The PDK used here is ASAP7 with modified .lib files: the timing, capacitance and power values were changed, while the .lef, .gds and wire RC files are unchanged. All results below are for the modified .lib, and differ from what the original PDK gives.

==> config.mk <==
export PLATFORM = asap7
export DESIGN_NAME = cbus_arbiter
export DESIGN_NICKNAME = d
export VERILOG_FILES = /design/src/rtl/cbus_arbiter.sv
export SDC_FILE = /design/constraint.sdc
export NUM_CORES = 1
export LEC_CHECK = 0
export BUFFER_PORTS_ARGS = -buffer_cell BUFx2_ASAP7_75t_R
export CORE_AREA = 1 1 18.3 18.5
export CORNER = TC
export CTS_CLUSTER_DIAMETER = 5
export DETAILED_ROUTE_END_ITERATION = 6
export DIE_AREA = 0 0 19.3 19.5
export GPL_TIMING_DRIVEN = 0
export PLACE_DENSITY = 0.48
export REMOVE_ABC_BUFFERS = 1
export SYNTH_ARGS = -nofsm -noshare
export SYNTH_HDL_FRONTEND = slang
export SYNTH_SLANG_ARGS = --single-unit
export TC_NLDM_LIB_FILES = /design/modified/asap7sc7p5t_AO_RVT_TT_nldm_211120.lib /design/modified/asap7sc7p5t_INVBUF_RVT_TT_nldm_220122.lib /design/modified/asap7sc7p5t_OA_RVT_TT_nldm_211120.lib /design/modified/asap7sc7p5t_SIMPLE_RVT_TT_nldm_211120.lib /design/modified/asap7sc7p5t_SEQ_RVT_TT_nldm_220123.lib
==> constraint.sdc <==
# times in ps, capacitances in fF
create_clock -name clk -period 310 [get_ports clk]
set_input_delay 0 -clock clk [delete_from_list [all_inputs] [get_ports clk]]
set_output_delay 0 -clock clk [all_outputs]
set_load 5 [all_outputs]
==> src/rtl/cbus_arbiter.sv <==
`default_nettype none
// cbus_arbiter -- round-robin arbiter that locks one cbus port to a requester for a whole transaction.
// Rev 1.0
package cbus_pkg;
  typedef struct packed {
    logic        valid;
    logic        is_write;
    logic [2:0]  size;
    logic [31:0] addr;
    logic [7:0]  len;
    logic [1:0]  burst;
    logic [7:0]  strobe;
    logic [63:0] data;
  } cbus_req_t;

  typedef struct packed {
    logic        ready;
    logic        last;
    logic [63:0] data;
  } cbus_resp_t;
endpackage

module cbus_arbiter
  import cbus_pkg::*;
#(
  parameter int NUM_REQ = 2,
  parameter int SEL_W   = (NUM_REQ > 1) ? $clog2(NUM_REQ) : 1
) (
  input  logic             clk,
  input  logic             reset,
  input  cbus_req_t        ireqs  [NUM_REQ],
  output cbus_resp_t       iresps [NUM_REQ],
  output cbus_req_t        oreq,
  input  cbus_resp_t       oresp,
  output logic             grant_valid,
  output logic [SEL_W-1:0] grant_idx,
  output logic             proto_err
);

  typedef enum logic [0:0] {
    IDLE = 1'b0,
    BUSY = 1'b1
  } state_t;

  localparam logic [SEL_W:0]   NUM_REQ_W = (SEL_W + 1)'(NUM_REQ);
  localparam logic [SEL_W-1:0] LAST_IDX  = SEL_W'(NUM_REQ - 1);

  state_t           state;
  state_t           state_next;
  logic [SEL_W-1:0] rr_ptr;
  logic [SEL_W-1:0] rr_next;
  logic [SEL_W-1:0] grant_next;
  logic [SEL_W-1:0] pick_idx;
  logic             pick_found;
  logic             err_next;

  // First valid requester scanning upward from rr_ptr, wrapping at NUM_REQ.
  always_comb begin : pick
    logic [SEL_W:0] cand;
    pick_found = 1'b0;
    pick_idx   = '0;
    cand       = '0;
    for (int k = 0; k < NUM_REQ; k++) begin
      cand = {1'b0, rr_ptr} + (SEL_W + 1)'(k);
      if (cand >= NUM_REQ_W) begin
        cand = cand - NUM_REQ_W;
      end
      if (!pick_found && ireqs[cand[SEL_W-1:0]].valid) begin
        pick_found = 1'b1;
        pick_idx   = cand[SEL_W-1:0];
      end
    end
  end

  always_comb begin
    state_next = state;
    grant_next = grant_idx;
    rr_next    = rr_ptr;
    err_next   = proto_err;
    oreq       = '0;
    for (int j = 0; j < NUM_REQ; j++) begin
      iresps[j] = '0;
    end
    case (state)
      IDLE: begin
        if (pick_found) begin
          grant_next = pick_idx;
          state_next = BUSY;
        end
      end
      BUSY: begin
        oreq              = ireqs[grant_idx];
        iresps[grant_idx] = oresp;
        // A requester dropping valid mid-transaction is flagged, but the
        // downstream burst still runs to its last beat.
        if (!ireqs[grant_idx].valid) begin
          err_next = 1'b1;
        end
        if (oresp.ready && oresp.last) begin
          state_next = IDLE;
          rr_next    = (grant_idx == LAST_IDX) ? '0 : grant_idx + SEL_W'(1);
        end
      end
      default: begin
        state_next = IDLE;
      end
    endcase
  end

  always_ff @(posedge clk or negedge reset) begin
    if (!reset) begin
      state     <= IDLE;
      rr_ptr    <= '0;
      grant_idx <= '0;
      proto_err <= 1'b0;
    end else begin
      state     <= state_next;
      rr_ptr    <= rr_next;
      grant_idx <= grant_next;
      proto_err <= err_next;
    end
  end

  assign grant_valid = (state == BUSY);

endmodule
`default_nettype wire

==> asap7_excerpts/config.mk <==
# Some lines of asap7/config.mk
# A value set with ?= is a default, which the design's own settings replace.
export DONT_USE_CELLS          = *x1p*_ASAP7* *xp*_ASAP7*
export DONT_USE_CELLS          += SDF* ICG*
export MIN_ROUTING_LAYER       ?= M2
export MIN_CLK_ROUTING_LAYER   ?= M4
export MAX_ROUTING_LAYER       ?= M7
==> asap7_excerpts/tech.lef <==
# Some lines of asap7/lef/asap7_tech_1x_201209.lef
LAYER M2
  TYPE ROUTING ;
  DIRECTION HORIZONTAL ;
  WIDTH 0.018 ;
  PITCH 0.045 0.036 ;
END M2
LAYER M3
  TYPE ROUTING ;
  DIRECTION VERTICAL ;
  PITCH 0.036 ;
  WIDTH 0.018 ;
END M3
LAYER M4
  TYPE ROUTING ;
  DIRECTION HORIZONTAL ;
  PITCH 0.048 ;
  WIDTH 0.024 ;
END M4
LAYER M5
  TYPE ROUTING ;
  DIRECTION VERTICAL ;
  PITCH 0.048 ;
  WIDTH 0.024 ;
END M5
LAYER M6
  TYPE ROUTING ;
  DIRECTION HORIZONTAL ;
  PITCH 0.064 ;
  WIDTH 0.032 ;
END M6
LAYER M7
  TYPE ROUTING ;
  DIRECTION VERTICAL ;
  PITCH 0.064 ;
  WIDTH 0.032 ;
  TYPE ROUTING ;
  DIRECTION VERTICAL ;
END M7
# Some lines of asap7/lef/asap7sc7p5t_28_R_1x_220121a.lef
SITE asap7sc7p5t
  CLASS CORE ;
  SIZE 0.054 BY 0.270 ;
END asap7sc7p5t
==> asap7_excerpts/setRC.tcl <==
# Some lines of asap7/setRC.tcl
# Resistance in kohm and capacitance in fF, per um of wire. Final timing uses extracted values instead.
set_layer_rc -layer M2 -resistance 4.62311E-02 -capacitance 1.84542E-01
set_layer_rc -layer M3 -resistance 3.63251E-02 -capacitance 1.53955E-01
set_layer_rc -layer M4 -resistance 2.03083E-02 -capacitance 1.89434E-01
set_layer_rc -layer M5 -resistance 1.93005E-02 -capacitance 1.71593E-01
set_layer_rc -layer M6 -resistance 1.18619E-02 -capacitance 1.76146E-01
set_layer_rc -layer M7 -resistance 1.25311E-02 -capacitance 1.47030E-01
set_wire_rc -signal -resistance 3.23151E-02 -capacitance 1.73323E-01
set_wire_rc -clock -resistance 5.13971E-02 -capacitance 1.44549E-01
==> asap7_excerpts/modified/cells.lib <==
/* modified .lib: these are not the original PDK's values */
/* An excerpt, not the whole library; the values are the modified ones that the flow read. It holds,
   for a selection of cell families, the type with the most instances after synthesis of the first
   run. Some cells of the worst setup path after synthesis of the first run are included. Delay
   tables are given for some arcs of that path, cut to the rows and columns near its slews and
   loads. Of an arc's conditions, only those that set its delay on the path are kept. Further tables
   are examples, with their first few index points only. All files have the units and conditions of
   the first. Everything else is left out. */
/* /design/modified/asap7sc7p5t_AO_RVT_TT_nldm_211120.lib (modified) */
library (asap7sc7p5t_AO_RVT_TT_nldm_211120) {
  delay_model : table_lookup;
  capacitive_load_unit (1,ff);
  leakage_power_unit : "1pW";
  time_unit : "1ps";
  voltage_unit : "1V";
  nom_voltage : 0.7;
  lu_table_template (delay_template_7x7_x1) {
    variable_1 : input_net_transition;
    variable_2 : total_output_net_capacitance;
  }
  power_lut_template (power_template_7x7_x1) {
    variable_1 : input_transition_time;
    variable_2 : total_output_net_capacitance;
  }
  cell (AO21x1_ASAP7_75t_R) {
    area : 0.08748;
    leakage_power () {
      value : 77.6531;
    }
    pin (Y) {
      direction : output;
      function : "(A1 * A2) + (B)";
      internal_power () {
        related_pin : "B";
        when : "(!A1 * !A2)";
        rise_power (power_template_7x7_x1) {
          index_1 ("5, 10, 20");
          index_2 ("0.72, 1.44");
          values ( \
            "0.0545789, 0.056768", \
            "0.0523325, 0.054398", \
            "0.0501314, 0.0518722" \
          );
        }
      }
    }
    pin (A1) {
      direction : input;
      capacitance : 0.533784;
    }
    pin (A2) {
      direction : input;
      capacitance : 0.547219;
    }
    pin (B) {
      direction : input;
      capacitance : 0.547908;
    }
  }
  cell (AO21x2_ASAP7_75t_R) {
    area : 0.10206;
    pin (Y) {
      direction : output;
      function : "(A1 * A2) + (B)";
      timing () {
        related_pin : "A2";
        timing_sense : positive_unate;
        timing_type : combinational;
        cell_rise (delay_template_7x7_x1) {
          index_1 ("10, 20, 40, 80");
          index_2 ("1.44, 2.88");
          values ( \
            "35.4017, 41.3302", \
            "40.2972, 46.3148", \
            "48.9718, 54.9818", \
            "60.384, 66.502" \
          );
        }
      }
    }
    pin (A1) {
      direction : input;
      capacitance : 0.534085;
    }
    pin (A2) {
      direction : input;
      capacitance : 0.548928;
    }
    pin (B) {
      direction : input;
      capacitance : 0.549548;
    }
  }
  cell (AOI21x1_ASAP7_75t_R) {
    area : 0.11664;
    pin (Y) {
      direction : output;
      function : "(!A1 * !B) + (!A2 * !B)";
      timing () {
        related_pin : "B";
        timing_sense : negative_unate;
        timing_type : combinational;
        when : "(A1 * !A2)";
        cell_rise (delay_template_7x7_x1) {
          index_1 ("5, 10, 20");
          index_2 ("0.36, 0.72, 1.44");
          values ( \
            "14.2592, 16.6473, 21.3349", \
            "16.6936, 19.0416, 23.8143", \
            "21.1849, 24.1066, 29.0354" \
          );
        }
      }
    }
    pin (A1) {
      direction : input;
      capacitance : 1.06802;
    }
    pin (A2) {
      direction : input;
      capacitance : 0.924757;
    }
    pin (B) {
      direction : input;
      capacitance : 1.089;
    }
  }
}
/* /design/modified/asap7sc7p5t_INVBUF_RVT_TT_nldm_220122.lib (modified) */
library (asap7sc7p5t_INVBUF_RVT_TT_nldm_211120) {
  lu_table_template (delay_template_7x7_x1) {
    variable_1 : input_net_transition;
    variable_2 : total_output_net_capacitance;
  }
  power_lut_template (power_template_7x7_x1) {
    variable_1 : input_transition_time;
    variable_2 : total_output_net_capacitance;
  }
  cell (BUFx2_ASAP7_75t_R) {
    area : 0.0729;
    leakage_power () {
      value : 155.526;
    }
    pin (Y) {
      direction : output;
      function : "A";
      internal_power () {
        related_pin : "A";
        rise_power (power_template_7x7_x1) {
          index_1 ("5, 10, 20");
          index_2 ("1.44, 2.88, 5.76");
          values ( \
            "0.166841, 0.17482, 0.182025", \
            "0.163342, 0.170658, 0.178817", \
            "0.156059, 0.160729, 0.165968" \
          );
        }
      }
    }
    pin (A) {
      direction : input;
      capacitance : 0.491537;
    }
  }
  cell (BUFx6f_ASAP7_75t_R) {
    area : 0.1458;
    pin (Y) {
      direction : output;
      function : "A";
      timing () {
        related_pin : "A";
        timing_sense : positive_unate;
        timing_type : combinational;
        cell_fall (delay_template_7x7_x1) {
          index_1 ("40, 80");
          index_2 ("5.76, 11.52");
          values ( \
            "30.1943, 34.171", \
            "38.8756, 43.0182" \
          );
        }
      }
    }
    pin (A) {
      direction : input;
      capacitance : 1.10664;
    }
  }
  cell (INVx3_ASAP7_75t_R) {
    area : 0.0729;
    leakage_power () {
      value : 174.963;
    }
    pin (Y) {
      direction : output;
      function : "!A";
      timing () {
        related_pin : "A";
        timing_sense : negative_unate;
        timing_type : combinational;
        cell_rise (delay_template_7x7_x1) {
          index_1 ("5, 10");
          index_2 ("1.44, 2.88");
          values ( \
            "8.45484, 11.4338", \
            "10.9383, 14.1442" \
          );
        }
      }
    }
    pin (A) {
      direction : input;
      capacitance : 2.26158;
    }
  }
}
/* /design/modified/asap7sc7p5t_OA_RVT_TT_nldm_211120.lib (modified) */
library (asap7sc7p5t_OA_RVT_TT_nldm_211120) {
  lu_table_template (delay_template_7x7_x1) {
    variable_1 : input_net_transition;
    variable_2 : total_output_net_capacitance;
  }
  cell (OA21x2_ASAP7_75t_R) {
    area : 0.10206;
    leakage_power () {
      value : 186.713;
    }
    pin (Y) {
      direction : output;
      function : "(A1 * B) + (A2 * B)";
      timing () {
        related_pin : "A1";
        timing_sense : positive_unate;
        timing_type : combinational;
        cell_rise (delay_template_7x7_x1) {
          index_1 ("5, 10");
          index_2 ("1.44, 2.88");
          values ( \
            "38.0732, 44.73", \
            "40.8184, 47.4707" \
          );
        }
      }
    }
    pin (A1) {
      direction : input;
      capacitance : 0.626793;
    }
    pin (A2) {
      direction : input;
      capacitance : 0.660927;
    }
    pin (B) {
      direction : input;
      capacitance : 0.647099;
    }
  }
}
/* /design/modified/asap7sc7p5t_SIMPLE_RVT_TT_nldm_211120.lib (modified) */
library (asap7sc7p5t_SIMPLE_RVT_TT_nldm_211120) {
  lu_table_template (delay_template_7x7_x1) {
    variable_1 : input_net_transition;
    variable_2 : total_output_net_capacitance;
  }
  power_lut_template (power_template_7x7_x1) {
    variable_1 : input_transition_time;
    variable_2 : total_output_net_capacitance;
  }
  cell (AND2x2_ASAP7_75t_R) {
    area : 0.08748;
    leakage_power () {
      value : 113.837;
    }
    pin (Y) {
      direction : output;
      function : "(A * B)";
      timing () {
        related_pin : "A";
        timing_sense : positive_unate;
        timing_type : combinational;
        cell_fall (delay_template_7x7_x1) {
          index_1 ("10, 20, 40");
          index_2 ("1.44, 2.88");
          values ( \
            "21.5078, 24.7042", \
            "25.1654, 28.2462", \
            "31.7396, 34.9091" \
          );
        }
      }
      internal_power () {
        related_pin : "B";
        rise_power (power_template_7x7_x1) {
          index_1 ("5, 10, 20");
          index_2 ("1.44, 2.88, 5.76");
          values ( \
            "0.150583, 0.157401, 0.164381", \
            "0.147675, 0.154417, 0.161558", \
            "0.142436, 0.146349, 0.152576" \
          );
        }
      }
    }
    pin (A) {
      direction : input;
      capacitance : 0.405994;
    }
    pin (B) {
      direction : input;
      capacitance : 0.44211;
    }
  }
  cell (NAND2x1_ASAP7_75t_R) {
    area : 0.08748;
    leakage_power () {
      value : 95.7973;
    }
    pin (Y) {
      direction : output;
      function : "(!A) + (!B)";
      timing () {
        related_pin : "A";
        timing_sense : negative_unate;
        timing_type : combinational;
        cell_rise (delay_template_7x7_x1) {
          index_1 ("5, 10, 20");
          index_2 ("0.72, 1.44, 2.88");
          values ( \
            "9.85825, 12.6742, 18.1667", \
            "11.4879, 14.3963, 19.8704", \
            "14.9632, 17.8168, 23.3587" \
          );
        }
      }
    }
    pin (A) {
      direction : input;
      capacitance : 1.12881;
    }
    pin (B) {
      direction : input;
      capacitance : 1.12898;
    }
  }
  cell (NOR2x2_ASAP7_75t_R) {
    area : 0.1458;
    leakage_power () {
      value : 134.583;
    }
    pin (Y) {
      direction : output;
      function : "(!A * !B)";
      timing () {
        related_pin : "A";
        timing_sense : negative_unate;
        timing_type : combinational;
        cell_rise (delay_template_7x7_x1) {
          index_1 ("5, 10");
          index_2 ("1.44, 2.88");
          values ( \
            "11.8752, 15.5173", \
            "13.7742, 17.4399" \
          );
        }
      }
    }
    pin (A) {
      direction : input;
      capacitance : 1.62186;
    }
    pin (B) {
      direction : input;
      capacitance : 1.7227;
    }
  }
  cell (OR3x1_ASAP7_75t_R) {
    area : 0.08748;
    leakage_power () {
      value : 60.2598;
    }
    pin (Y) {
      direction : output;
      function : "(A) + (B) + (C)";
      timing () {
        related_pin : "A";
        timing_sense : positive_unate;
        timing_type : combinational;
        cell_rise (delay_template_7x7_x1) {
          index_1 ("5, 10, 20");
          index_2 ("0.72, 1.44");
          values ( \
            "20.7553, 25.5294", \
            "23.3694, 28.1344", \
            "27.8544, 32.631" \
          );
        }
      }
    }
    pin (A) {
      direction : input;
      capacitance : 0.502783;
    }
    pin (B) {
      direction : input;
      capacitance : 0.470103;
    }
    pin (C) {
      direction : input;
      capacitance : 0.470346;
    }
  }
  cell (TIEHIx1_ASAP7_75t_R) {
    area : 0.04374;
    leakage_power () {
      value : 0.569941;
    }
    pin (H) {
      direction : output;
      function : "1";
    }
  }
}
/* /design/modified/asap7sc7p5t_SEQ_RVT_TT_nldm_220123.lib (modified) */
library (asap7sc7p5t_SEQ_RVT_TT_nldm_220123) {
  lu_table_template (delay_template_7x7) {
    variable_1 : input_net_transition;
    variable_2 : total_output_net_capacitance;
  }
  cell (DFFASRHQNx1_ASAP7_75t_R) {
    area : 0.37908;
    leakage_power () {
      value : 305.868;
    }
    pin (QN) {
      direction : output;
      function : "IQN";
      timing () {
        related_pin : "CLK";
        timing_sense : non_unate;
        timing_type : rising_edge;
        cell_fall (delay_template_7x7) {
          index_1 ("5, 10");
          index_2 ("2.88, 5.76, 11.52");
          values ( \
            "82.6758, 99.1937, 125.78", \
            "84.8028, 101.321, 127.913" \
          );
        }
      }
    }
    pin (CLK) {
      direction : input;
      capacitance : 0.444383;
    }
    pin (D) {
      direction : input;
      capacitance : 0.539212;
    }
    pin (RESETN) {
      direction : input;
      capacitance : 0.710198;
    }
    pin (SETN) {
      direction : input;
      capacitance : 1.03627;
    }
    ff (IQN,IQNN) {
      clear : "!SETN";
      clocked_on : "CLK";
      next_state : "!D";
      preset : "!RESETN";
    }
  }
}
The following results are with the modified .lib, not the original.
Use of the excerpt's cells after synthesis of the first run.
Instances and area: AND2x2 (count 293, area of all instances 25.632 µm²); AO21x1 (count 118, area of all instances 10.323 µm²); BUFx2 (count 37, area of all instances 2.697 µm²); BUFx6f (count 9, area of all instances 1.312 µm²); DFFASRHQNx1 (count 4, area of all instances 1.516 µm²); NAND2x1 (count 3, area of all instances 0.262 µm²); AOI21x1 (count 2, area of all instances 0.233 µm²); OA21x2 (count 2, area of all instances 0.204 µm²); INVx3 (count 2, area of all instances 0.146 µm²); NOR2x2 (count 1, area of all instances 0.146 µm²); AO21x2 (count 1, area of all instances 0.102 µm²); OR3x1 (count 1, area of all instances 0.087 µm²); TIEHIx1 (count 1, area of all instances 0.044 µm²); other types (8) (count 96, area of all instances 9.521 µm²); all cells (count 570, area of all instances 52.226 µm²).

Slew, load and delay along the worst setup path after synthesis of the first run. OpenSTA, ideal clock, no wires.

Path kind: register to register. Clock arrival at the launching flip-flop: 0.0 ps.

Arc by arc: DFFASRHQNx1 (timing arc CLK -> QN, edges rise -> fall, slew at the input 0.0 ps, fanout 7, output load 5.83 fF, arc delay 97.4 ps); BUFx6f (timing arc A -> Y, edges fall -> fall, slew at the input 69.9 ps, fanout 10, output load 9.06 fF, arc delay 39.0 ps); AND2x2 (timing arc A -> Y, edges fall -> fall, slew at the input 17.4 ps, fanout 1, output load 1.09 fF, arc delay 23.5 ps); AOI21x1 (timing arc B -> Y, edges fall -> rise, slew at the input 8.8 ps, fanout 2, output load 1.40 fF, arc delay 23.0 ps); AO21x2 (timing arc A2 -> Y, edges rise -> rise, slew at the input 31.6 ps, fanout 1, output load 0.54 fF, arc delay 41.6 ps).

Data arrival time: 224.4 ps. Required time: 281.4 ps. Setup slack: 57.0 ps.

The following results are with the modified .lib, not the original.
==> results.ini, run 1 <==
[run_status]
status=finished with violations
violations=setup timing

[clock_network]
cts_buffers=3
cts_tree=done
cts.sinks=4
clk_latency_ps=45
max-clock-path-buffers=2
ctsHtreeMaxLevel=1
clk_pin_slew_ps=10
cts_root_buffer=BUFx4

[logic_synthesis]
synth_cells=570
yosysSeqAreaShare=0.0290
ys_warn_count=1
synth_seq_cells=4
post-synth-top-area-cell=AND2x2
avgSynthCellArea_um2=0.0916
yosysMostFrequentCell=AND2x2
ys_top_cells_by_area=AND2x2, AO21x1, AND3x1
async_flop_share=1.00
synth.distinct_cells=21
synthesis.area_um2=52.2
yosysTopAreaCellShare=0.491
synth_common_cells=AND2x2, AO21x1, AND3x1
synth_top_flop_cell=DFFASRHQNx1

[critical_path]
crit_required_ps=310
reg2regPathDepth=8
path_depth=9
crit_chain=BUFx6f -> BUFx12f -> BUFx12f -> BUFx12f -> BUFx12f -> AND2x4 -> AO21x1 -> AND2x2 -> BUFx6f
cp_top_family=buffers and inverters
crit_path_max_incr_delay_ps=76
critPathBufInv=6
crit_path_start_kind=flop
crit_path_frequent_cell=BUFx12f
cp_max_fo=6
crit_slowest_cell=DFFASRHQNx1
worstSetupPathType=reg -> out
crit_arrival_ps=336
end_kind=output pin

[pwr]
pwr_density_cell_nw_per_um2=12600
p_int_uw=719
power.switching_uw=693
power_frac_comb=0.975
pwr-share-seq=0.009
cellLeakagePower_nw=119
ir_worst_vdd_mv=2.61
netSwitchingFraction=0.491
power.share.clock=0.016

[drt]
vias=7579
route.detailed.drc=0
via_per_inst=6.01
wl_per_cell_um=2.42
finalWirelength_mm=3.06
drt_pass1_iterations=4
antenna_left=0
drt_iter0_drc=120

[floorplan]
start_util=0.175
fp-row-count=64
num_io_pins=560
die_area_um2=376
fp.dieH_um=19.5
placeableCoreArea_um2=298
die_w_um=19.3

[flow_run]
maxCapViolCount=0

[finish]
nets=1442
final_util=0.376
drive_above_1_share=0.822
area_growth_pct=114
stdcell_count=1262
antenna_cells=0
stdcell_area_um2=112

[timing]
fin_crit_ps=336
finalHoldViolations=0
setup_tns_ps=-1422
setup_viol=119
drv_slew=0
relSlewSlack=0.650
skew_ps=0.782
setup_slack_ps=-25.9
fmax_mhz=2980
rsz0062_at_grt=true
worstMarginPinSlew_ps=112
period_share=1.08

[placed_design]
place_congestion=0.621
port-buffer-count=559
dp_cells=1214
dpl.hpwl_mm=2.38
post-place-ws_ps=-51.9
post_dp_cell_area_um2=94.0

[worst_hold_path]
whs_path_depth=3
hp-class=in -> reg

[grt]
grt_pass1_wl_mm=4.09
grt_usage=0.0872
grt_start_max_net_pins=73
grt_pass1_vias=7320
overflow=0

## worst paths after layout
path / startpoint / endpoint / slack [ps]
setup / recovery: grant_idx / oreq[62] / -26
setup reg to reg: grant_idx / proto_err / 13
max in group asynchronous: reset / rr_ptr / 288
hold / removal: oresp[64] / rr_ptr / 2
min in group asynchronous: reset / proto_err / 4
hold reg to reg: proto_err / proto_err / 105
## cell type report
class	count	area, um^2
clock buffers	3	0.306
fillers	1476	186
inverters	3	0.379
multi-input cells	501	47.3
flip-flops and latches	4	1.52
well taps	128	3.73
tie cells	4	0.175
repair buffers	617	58.3
repair inverters	2	0.204
## cells in the final DEF, fill, tap and decap left out, drive strengths merged
cell | Yosys | final
BUF | 62 | 620
AND2 | 303 | 303
AO21 | 119 | 119
AND3 | 67 | 67
INV | 3 | 5
DFFASRHQN | 4 | 4
TIEHI | 1 | 4
NAND2 | 3 | 3
NOR2 | 2 | 3
OA21 | 2 | 2
AOI21 | 2 | 2
OR3 | 1 | 1
AO32 | 1 | 1
## metal layers
metal | global-route usage | vias up | part of all wire | wire length, um
M2 | 0.155 | 3560 | 0.31 | 934
M3 | 0.152 | 795 | 0.40 | 1220
M4 | 0.0757 | 259 | 0.20 | 608
M6 | 0 | 0 | 0 | 0
M5 | 0.0524 | 2 | 0.098 | 301
M1 | - | 2963 | - | -
M7 | 0 | - | 0 | 0
## state kept, by name (all words and copies together), names as in the netlist
register	flops
rr_ptr	1
grant_valid	1
grant_idx	1
proto_err	1
## power by group through the flow
stage	Combinational (mW)	Sequential (mW)	Clock, mW
after floorplan	0.726	0.0487	0
after global placement	0.794	0.0428	0
after detailed placement	1.07	0.0149	0
after CTS	1.21	0.0127	0.0220
after global routing	1.42	0.0128	0.0232
final	1.38	0.0127	0.0221
## cell families (layout without fill, tap and decap cells)
logic type	Yosys count	count (layout)	share of synthesized area
AOI/OAI and AO/OA	124	124	0.210
buffers and inverters	65	625	0.118
DFF	4	4	0.0290
other	1	4	0.000838
and+or+nand+nor	376	377	0.642
## worst reg2reg max path: stages, from the launching register on
cell and delay (ps):
DFFASRHQNx1 76, BUFx3 29, BUFx12f 21, BUFx12f 20
BUFx12f 20, BUFx12f 18, AND2x2 21, AOI21x1 24
AO21x2 46
## stage by stage
step	power, mW	hold WS (ps)
global placement	0.837	-10.4
CTS	1.25	3.20
finish	1.41	2.24
detailed placement	1.08	-10.3
floorplan	0.775	-26.0
global route	1.46	4.34
## repair_timing
action                     4_1_cts  5_1_grt
setup endpoints to repair      255      138
hold endpoints to repair         5        0
pin swaps                        6       40
cloned                          13       10
setup buffers                   14        5
hold buffers                     6        0
resized for setup              166      239
(Power assumes the default switching activity.)
==> inputs of run 2 (changes only) <==
Settings changed: HOLD_SLACK_MARGIN from default to 15.0.
The following results are with the modified .lib, not the original.
==> run 2 against run 1 <==
Effect of this change:
- the run still ends with setup timing unresolved
- final area rose by 0.40%
- global-route usage about the same
- critical path depth did not move
- via count is 0.36% higher
- utilization increased by 0.15 points
- largest cell class unchanged
- register-to-register slack about the same
- hold slack better by 17 ps
==> results.ini, run 2 (same netlist as run 1, synthesis figures left out) <==
[drt]
via_per_inst=6.00
drt_iter0_drc=123
vias=7606
wl_m2_um=946
wl_m4_um=606
finalWirelength_mm=3.06
drt_pass1_iterations=4
antenna_left=0
wl_per_cell_um=2.42
wl_m3_mm=1.21
route.detailed.drc=0

[clock_network]
ctsHtreeMaxLevel=1
max-clock-path-buffers=2
cts_buffers=3
cts.sinks=4
clk_pin_slew_ps=10
cts_root_buffer=BUFx4
clk_latency_ps=45
cts_tree=done

[floorplan]
start_util=0.175
fp-row-count=64
die_w_um=19.3
die_area_um2=376
placeableCoreArea_um2=298
fp.dieH_um=19.5
num_io_pins=560

[placed_design]
post_dp_cell_area_um2=94.0
dp_cells=1214
port-buffer-count=559
post-place-ws_ps=-51.9
dpl.hpwl_mm=2.38
place_congestion=0.621

[finish]
stdcell_area_um2=112
final_util=0.377
area_growth_pct=115
multiInputGateArea_um2=47.3
regArea_um2=1.52
layout_common_cells=BUFx2, AND2x2, AO21x1, BUFx6f, AND3x1
final_common_cell=BUFx2
num-fill-cells=1476
nets=1448
stdcell_count=1268
antenna_cells=0
drive_above_1_share=0.823

[timing]
drv_slew=0
setup_tns_ps=-1457
setup_slack_ps=-25.9
finalHoldViolations=0
relSlewSlack=0.648
rsz0062_at_grt=true
holdWs_ps=19.4
period_share=1.08
setup_viol=120
fin_crit_ps=336
skew_ps=0.750
fmax_mhz=2980
worstMarginPinSlew_ps=113

[critical_path]
end_kind=output pin
crit_path_start_kind=flop
reg2reg_slack_ps=13
crit_path_max_incr_delay_ps=76
crit_path_frequent_cell=BUFx12f
crit_required_ps=310
startpoint=grant_idx
worstReg2RegStart=grant_idx
crit_chain=BUFx6f -> BUFx12f -> BUFx12f -> BUFx12f -> BUFx12f -> AND2x4 -> AO21x1 -> AND2x2 -> BUFx6f
crit_arrival_ps=336
worstSetupPathType=reg -> out
cp_max_fo=6
crit_path_end=oreq[62]
crit_slowest_cell=DFFASRHQNx1
reg2regPathDepth=8
reg2reg_to=proto_err

[pwr]
pwr_density_cell_nw_per_um2=12600
ir_worst_vdd_mv=2.63
cellLeakagePower_nw=119
total_power_mw=1.41

[grt]
grt_pass1_wl_mm=4.10
overflow=0
grt_usage=0.0872
grt_pass1_vias=7326
grt_start_max_net_pins=73

[run_status]
status=finished with violations
violations=setup timing

[flow_run]
maxCapViolCount=0

[worst_hold_path]
hp-class=in -> async

## run 2: worst max-delay path: cells and delay by family (launching register included)
family / cells / cell delay, ps
simple gates: 2 / 42
buf+inv: 6 / 125
compound gates: 1 / 40
flops: 1 / 76
## run 2: power by group
| part | internal [mW] | switching (mW) | total (mW) | leakage [nW] |
|---|---|---|---|---|
| logic | 0.693 | 0.687 | 1.38 | 118 |
| registers | 0.0108 | 0.00185 | 0.0127 | 0.820 |
| clock network | 0.0165 | 0.00553 | 0.0220 | 0.408 |
| total | 0.720 | 0.694 | 1.41 | 119 |
## run 2: layout make-up
class	count	share of cell area
tap	128	0.0332
clock buffer	3	0.00273
timing repair buffer	623	0.523
tie	4	0.00156
timing repair inverter	2	0.00182
multi-input combinational	501	0.421
sequential	4	0.0135
inverter	3	0.00337
## run 2: how the worst min path moves through the flow
stage / depth (start not counted) / startpoint / endpoint / slack, ps
2_1_floorplan: 0 / reset / grant_idx / -26
3_3_place_gp: 1 / reset / proto_err / -10
3_5_place_dp: 1 / reset / proto_err / -10
4_1_cts: 6 / reset / proto_err / 20
5_1_grt: 6 / reset / proto_err / 21
6_report: 6 / reset / proto_err / 19
## run 2: routing by layer
layer	part of all wire	up-vias	GRT usage
M1	-	2975	-
M2	0.31	3574	0.155
M3	0.40	803	0.153
M4	0.20	252	0.0756
M5	0.097	2	0.0510
M6	0	0	0
M7	0	-	0
## run 2: what timing repair did
item / in CTS / in global routing
setup buffers: 14 / 5
gates cloned: 13 / 10
setup endpoints to repair: 255 / 138
hold buffers: 12 / 0
pin swaps: 6 / 42
resized for setup: 166 / 239
hold endpoints to repair: 8 / 0
